### src/rtl/operand_loader.sv
// Operand loader: clears the north/west lane buffers, then streams 2*G*K operands
// into them with a diagonal skew (addr = lane + k), then runs the PE grid for
// K + 2*G - 1 cycles and pulses done.
module operand_loader #(
  parameter  int NUM_SIZE   = 16,
  parameter  int BUFFER_LEN = 8,
  parameter  int GRID_SIZE  = 2,
  localparam int AW = $clog2(BUFFER_LEN),
  localparam int LW = (GRID_SIZE > 1) ? $clog2(GRID_SIZE) : 1,
  localparam int KW = AW + 1
)(
  input  logic                clk,
  input  logic                rst,
  input  logic                start,
  input  logic [KW-1:0]       cfg_k,
  input  logic                in_valid,
  output logic                in_ready,
  input  logic [NUM_SIZE-1:0] in_data,
  output logic                wr_en,
  output logic                wr_sel,
  output logic [LW-1:0]       wr_lane,
  output logic [AW-1:0]       wr_addr,
  output logic [NUM_SIZE-1:0] wr_data,
  output logic                ce,
  output logic                busy,
  output logic                done,
  output logic                err
);

  // run counter is wide enough for K + 2*G - 2
  localparam int RW = KW + LW + 2;

  localparam logic [LW-1:0] LAST_LANE = LW'(GRID_SIZE - 1);
  localparam logic [AW-1:0] LAST_ADDR = AW'(BUFFER_LEN - 1);
  localparam logic [KW-1:0] KMAX      = KW'(BUFFER_LEN - GRID_SIZE + 1);

  typedef enum logic [2:0] {S_IDLE, S_CLEAR, S_LOAD, S_RUN, S_DONE} state_t;

  state_t        state;
  logic [KW-1:0] k_reg;
  logic          c_sel;
  logic [LW-1:0] c_lane;
  logic [AW-1:0] c_addr;    // clear position currently on the write port
  logic [KW-1:0] c_k;       // next element index within the lane
  logic          load_fin;  // last operand accepted, its write is in flight
  logic [RW-1:0] run_cnt;

  logic          nx_sel;
  logic [LW-1:0] nx_lane;
  logic [AW-1:0] nx_addr;
  logic          clear_last;
  logic          load_last;
  logic          k_ok;
  logic [RW-1:0] run_last;

  // Operands are only taken while loading and before the final one is accepted.
  assign in_ready = (state == S_LOAD) && !load_fin;

  assign k_ok       = (cfg_k != '0) && (cfg_k <= KMAX);
  assign clear_last = c_sel && (c_lane == LAST_LANE) && (c_addr == LAST_ADDR);
  assign load_last  = c_sel && (c_lane == LAST_LANE) && (c_k == k_reg - 1'b1);
  assign run_last   = RW'(k_reg) + RW'(2 * GRID_SIZE - 2);

  // Next clear position: addr fastest, then lane, then north->west.
  always_comb begin
    nx_sel  = c_sel;
    nx_lane = c_lane;
    nx_addr = c_addr + 1'b1;
    if (c_addr == LAST_ADDR) begin
      nx_addr = '0;
      if (c_lane == LAST_LANE) begin
        nx_lane = '0;
        nx_sel  = 1'b1;
      end else begin
        nx_lane = c_lane + 1'b1;
      end
    end
  end

  // Control FSM with registered outputs; strobes default low each cycle.
  always_ff @(posedge clk or posedge rst) begin
    if (rst) begin
      state    <= S_IDLE;
      k_reg    <= '0;
      c_sel    <= 1'b0;
      c_lane   <= '0;
      c_addr   <= '0;
      c_k      <= '0;
      load_fin <= 1'b0;
      run_cnt  <= '0;
      wr_en    <= 1'b0;
      wr_sel   <= 1'b0;
      wr_lane  <= '0;
      wr_addr  <= '0;
      wr_data  <= '0;
      ce       <= 1'b0;
      busy     <= 1'b0;
      done     <= 1'b0;
      err      <= 1'b0;
    end else begin
      wr_en <= 1'b0;
      done  <= 1'b0;
      err   <= 1'b0;
      case (state)
        S_IDLE: begin
          if (start) begin
            if (k_ok) begin
              // first clear write is presented in the first CLEAR cycle
              k_reg   <= cfg_k;
              state   <= S_CLEAR;
              busy    <= 1'b1;
              c_sel   <= 1'b0;
              c_lane  <= '0;
              c_addr  <= '0;
              wr_en   <= 1'b1;
              wr_sel  <= 1'b0;
              wr_lane <= '0;
              wr_addr <= '0;
              wr_data <= '0;
            end else begin
              err <= 1'b1;
            end
          end
        end
        S_CLEAR: begin
          if (clear_last) begin
            state    <= S_LOAD;
            c_sel    <= 1'b0;
            c_lane   <= '0;
            c_k      <= '0;
            load_fin <= 1'b0;
          end else begin
            c_sel   <= nx_sel;
            c_lane  <= nx_lane;
            c_addr  <= nx_addr;
            wr_en   <= 1'b1;
            wr_sel  <= nx_sel;
            wr_lane <= nx_lane;
            wr_addr <= nx_addr;
            wr_data <= '0;
          end
        end
        S_LOAD: begin
          if (load_fin) begin
            // final write has issued this cycle; start computing
            state    <= S_RUN;
            load_fin <= 1'b0;
            ce       <= 1'b1;
            run_cnt  <= '0;
          end else if (in_valid) begin
            wr_en   <= 1'b1;
            wr_sel  <= c_sel;
            wr_lane <= c_lane;
            wr_addr <= AW'(c_lane) + AW'(c_k);
            wr_data <= in_data;
            if (load_last) begin
              load_fin <= 1'b1;
            end else if (c_k == k_reg - 1'b1) begin
              c_k <= '0;
              if (c_lane == LAST_LANE) begin
                c_lane <= '0;
                c_sel  <= 1'b1;
              end else begin
                c_lane <= c_lane + 1'b1;
              end
            end else begin
              c_k <= c_k + 1'b1;
            end
          end
        end
        S_RUN: begin
          if (run_cnt == run_last) begin
            ce    <= 1'b0;
            done  <= 1'b1;
            state <= S_DONE;
          end else begin
            run_cnt <= run_cnt + 1'b1;
          end
        end
        S_DONE: begin
          state <= S_IDLE;
          busy  <= 1'b0;
        end
        default: state <= S_IDLE;
      endcase
    end
  end

endmodule

### config.mk
export PLATFORM = asap7
export DESIGN_NAME = operand_loader
export DESIGN_NICKNAME = d
export VERILOG_FILES = /design/src/rtl/operand_loader.sv
export SDC_FILE = /design/constraint.sdc
export NUM_CORES = 1
export LEC_CHECK = 0
export ABC_CLOCK_PERIOD_IN_PS = 642
export BUFFER_PORTS_ARGS = -buffer_cell BUFx2_ASAP7_75t_R
export CORE_UTILIZATION = 55
export CORNER = WC
export DETAILED_ROUTE_END_ITERATION = 12
export HOLD_SLACK_MARGIN = 10.0
export PLACE_DENSITY = 0.88
export SYNTH_ARGS = -nofsm -noshare
export SYNTH_HDL_FRONTEND = slang
export SYNTH_SLANG_ARGS = --single-unit
### constraint.sdc
# times in ps, capacitances in fF
create_clock -name clk -period 642 [get_ports clk]
set_clock_uncertainty 15 [all_clocks]
set_input_delay 64.2 -clock clk [delete_from_list [all_inputs] [get_ports clk]]
set_output_delay 64.2 -clock clk [all_outputs]
set_load 2 [all_outputs]
==> run summary <==
The vertical die dimension came out at about 11 µm. The total iterations of the first detailed-routing run came out at 2. The ratio of total power to cell area is 7560 nW/µm².

The register with the most flip-flops in the final layout is wr_data. The number of buffers inserted to repair setup after CTS is 0. The share of synthesized area occupied by flip-flops and latches came out at between 40% and 50%. The netlist area before placement came out at 42.9 µm². The area of placed instances came out at a little under 50 µm². The worst setup slack for register-to-register paths is about 90 ps. The startpoint of the worst hold path is in_valid. The number of buffers and inverters on the critical path is 2. The number of instances in the synthesized netlist came out at 313. The number of hold violations in the final report is 0. The number of warnings reported in the yosys synthesis log came out at 1.

Using the TritonRoute via totals, the vias-per-cell ratio works out to between 6 and 7. The count of input and output buffers is 50. The type of destination of the critical path is an output port. The path class of the tightest hold or removal check is input pin to flip-flop.

The flow ran to the end, and the final reports show no timing, DRC or antenna violations. The largest registers in the layout are wr_data (16), run_cnt (7). The floorplan has 32 rows. The leading register cell type out of synthesis is DFFASRHQNx1_ASAP7_75t_R. The die is 10.8 µm wide. Of all flip-flops after synthesis, the portion carrying an async set or reset was 100%. The first-pass GRT wire length is approximately 1400 µm. The worst reg2reg path depth came out at 6. Max-cap violations in this run came to 0. The number of max-slew violations in the final report was 0. The achievable frequency came out at 1.77 GHz. TritonCTS built the clock tree. Counting stages on the worst path, the most repeated cell is BUFx2_ASAP7_75t_R.

The total core area is 76.0 µm². For hold timing, the worst endpoint is load_fin. The routed wire length is a little over 800 µm. The final setup violation count is 0. The sum of overflow across all layers after global routing is 0.

The data arrival time of the worst path is just under 500 ps. The tree is rooted in a BUFx2_ASAP7_75t_R. In the global route stage, overall resource usage came out at under 10%.

The layout has roughly 370 filler cells. The critical path goes through NAND2x1 -> NOR2x1 -> BUFx2 -> AND2x2 -> BUFx2. The worst setup path category is flip-flop to output port.

The remaining routing DRC violations came out at 0. Post-CTS repair changed the size of 0 cells. The worst-case clock buffer depth came out at 2. The number of buffers inserted by hold repair at cts came out at 24. The maximum VDD drop is about 2.9 mV.

The fraction of final layout cells sized beyond drive strength 1 is between 30% and 40%. Entering global routing, the biggest net connects 33 pins. The H-tree was split into 2 levels. Setup repair after global routing left no endpoint under its margin.

The post-layout net count is approximately 460. The number of buffers created by CTS came out at 5. The sum of negative setup slack is 0 ps. The final instance area came out at 51.9 µm². The synthesized netlist contains 32 unique library cells. The cell with the largest stage delay on the worst path is DFFASRHQNx1_ASAP7_75t_R. The clock network latency to the later pin of the worst-skew pair is a little under 90 ps. The average wire length per cell after detail routing is approximately 1.6 µm.

The number of global-route vias before repair came out at between 3000 and 4000. The overall via count from detail_route came out at roughly 3200. The number of antenna diodes in the final layout is 0. The initial core utilization came out at a little under three fifths.

The number of flip-flops under the largest register name is 16. The ratio of final minimum period to clock period is roughly 90%. The final weighted congestion in routability-driven placement came out at roughly 0.51. The kind of launch point of the worst setup path is a flip-flop. Counting flops and latches in the post-synthesis netlist gives 50.

The clock net in this run drives a total of 50 sinks. The beginning of the worst register-to-register path is state[1]. The worst hold path cell count came out at 4. The antenna violation net count after detailed routing came out at 0.

The required time of the worst setup path is between 500 and 600 ps. Along the worst path, the maximum fanout reaches 22. The total I/O pin count came out at slightly above 50. From synthesis to final layout, the design area changed by 21.1%. The leakage power came out at 501 nW. The floorplan step defined a die boundary enclosing around 120 µm². The worst slew margin relative to its limit is a little under a third. On the worst path, the slowest cell contributes a delay of ~140 ps. At the pin with the least slew margin, the transition time is roughly 220 ps. The CTS clock-pin slew for the worst setup and hold paths came out at 68 ps.

The detailed placement HPWL is about 590 µm. The DRC violation total after the first TritonRoute iteration is 127. The clock period minus final worst setup slack came out at 564 ps. The average instance area after synthesis came out at approximately 0.14 µm². On the critical path the largest part of the delay comes from simple AND/OR/NAND/NOR gates.

The reg-to-reg endpoint is wr_data[9].
[report_power, final]
group | internal [mW] | switching [mW]
Combinational | 0.107 | 0.110
Sequential | 0.102 | 0.0332
Clock | 0.0162 | 0.0230
[worst max path at each step]
stage,depth (start not counted),slack (ps),to,startpoint
after floorplan,8,182,wr_addr[2],c_addr[0]
after global placement,6,112,wr_data[2],state[1]
after detailed placement,6,97,wr_data[6],state[1]
after CTS,5,77,in_ready,state[0]
after global routing,5,56,in_ready,state[0]
final,5,78,in_ready,state[2]
[worst reg2reg max path, delay by kind of cell, from the launching register on]
kind                   cells  stage delay (ps)
buffers and inverters      1               59
flip-flops                 1              153
AND/OR/NAND/NOR            2              164
AO/OA/AOI/OAI              3              142
[kinds of logic (layout without fill, tap and decap cells)]
kind of cell	after synthesis	after routing	synth area share (%)
flops	50	50	44.2
compound gates	83	83	20.8
xor+xnor	13	13	4.89
buf+inv	66	137	8.84
other cells	1	50	0.102
simple gates	100	100	21.1
[per-stage QoR]
| step | setup WS (ps) | hold WS, ps | utilization, % | power [mW] | instances |
|---|---|---|---|---|---|
| 3_3_place_gp | 112 | 68.9 | 64.6 | 0.347 | 462 |
| 4_1_cts | 77.4 | 10.4 | 68.0 | 0.391 | 494 |
| 3_5_place_dp | 97.2 | 70.1 | 64.6 | 0.351 | 462 |
| 6_report | 78.2 | 17.9 | 68.3 | 0.393 | 497 |
| 2_1_floorplan | 182 | 51.1 | - | 0.328 | 362 |
| 5_1_grt | 56.2 | 12.0 | 68.3 | 0.408 | 497 |
[layout make-up]
type	instances	area [µm²]	share of cell area (%)
Clock buffer	7	0.744	1.43
Clock inverter	1	0.0875	0.168
Inverter	49	2.17	4.18
Multi-Input combinational cell	196	20.1	38.7
Sequential cell	50	19.0	36.5
Tap cell	64	1.87	3.59
Tie cell	50	2.19	4.21
Timing Repair Buffer	80	5.83	11.2
[cell usage after synthesis, types with 2 or more instances]
library cell	n	area, µm²
AND4x1_ASAP7_75t_R	5	0.510
AO22x1_ASAP7_75t_R	6	0.787
BUFx3_ASAP7_75t_R	2	0.175
OAI21x1_ASAP7_75t_R	7	0.816
OA211x2_ASAP7_75t_R	5	0.583
XNOR2x2_ASAP7_75t_R	10	1.60
AO21x1_ASAP7_75t_R	37	3.24
XOR2x2_ASAP7_75t_R	2	0.321
AOI21x1_ASAP7_75t_R	8	0.933
OA31x2_ASAP7_75t_R	2	0.437
NAND2x1_ASAP7_75t_R	13	1.14
OR3x1_ASAP7_75t_R	18	1.57
AND2x2_ASAP7_75t_R	10	0.875
OA21x2_ASAP7_75t_R	11	1.12
OR2x2_ASAP7_75t_R	9	0.787
AND3x1_ASAP7_75t_R	25	2.19
NOR3x1_ASAP7_75t_R	2	0.321
BUFx6f_ASAP7_75t_R	5	0.729
INVx1_ASAP7_75t_R	48	2.10
BUFx2_ASAP7_75t_R	10	0.729
AO32x1_ASAP7_75t_R	3	0.350
DFFASRHQNx1_ASAP7_75t_R	50	19.0
NOR2x1_ASAP7_75t_R	16	1.40
[routing by layer]
metal  track usage [%]  wire (µm)  vias up  part of all wire [%]
M1                   -          -     1222                     -
M3                18.8        420      191                    51
M4                2.54         86       19                    11
M2                19.4        296     1736                    36
M5                1.67         13        0                   1.6
M6                   0          0        0                     0
M7                   0          0        -                     0
[placed cells by master, fill, tap and decap left out, types with 6 or more instances in the layout]
cell / count
AND3x1_ASAP7_75t_R: 25
DFFASRHQNx1_ASAP7_75t_R: 50
NOR2x1_ASAP7_75t_R: 16
XNOR2x2_ASAP7_75t_R: 10
INVx1_ASAP7_75t_R: 47
OA21x2_ASAP7_75t_R: 11
TIEHIx1_ASAP7_75t_R: 50
OR3x1_ASAP7_75t_R: 18
BUFx2_ASAP7_75t_R: 85
AO22x1_ASAP7_75t_R: 6
OAI21x1_ASAP7_75t_R: 7
OR2x2_ASAP7_75t_R: 9
AND2x2_ASAP7_75t_R: 10
AOI21x1_ASAP7_75t_R: 8
AO21x1_ASAP7_75t_R: 37
NAND2x1_ASAP7_75t_R: 13
Power figures use the tool's default switching activity.
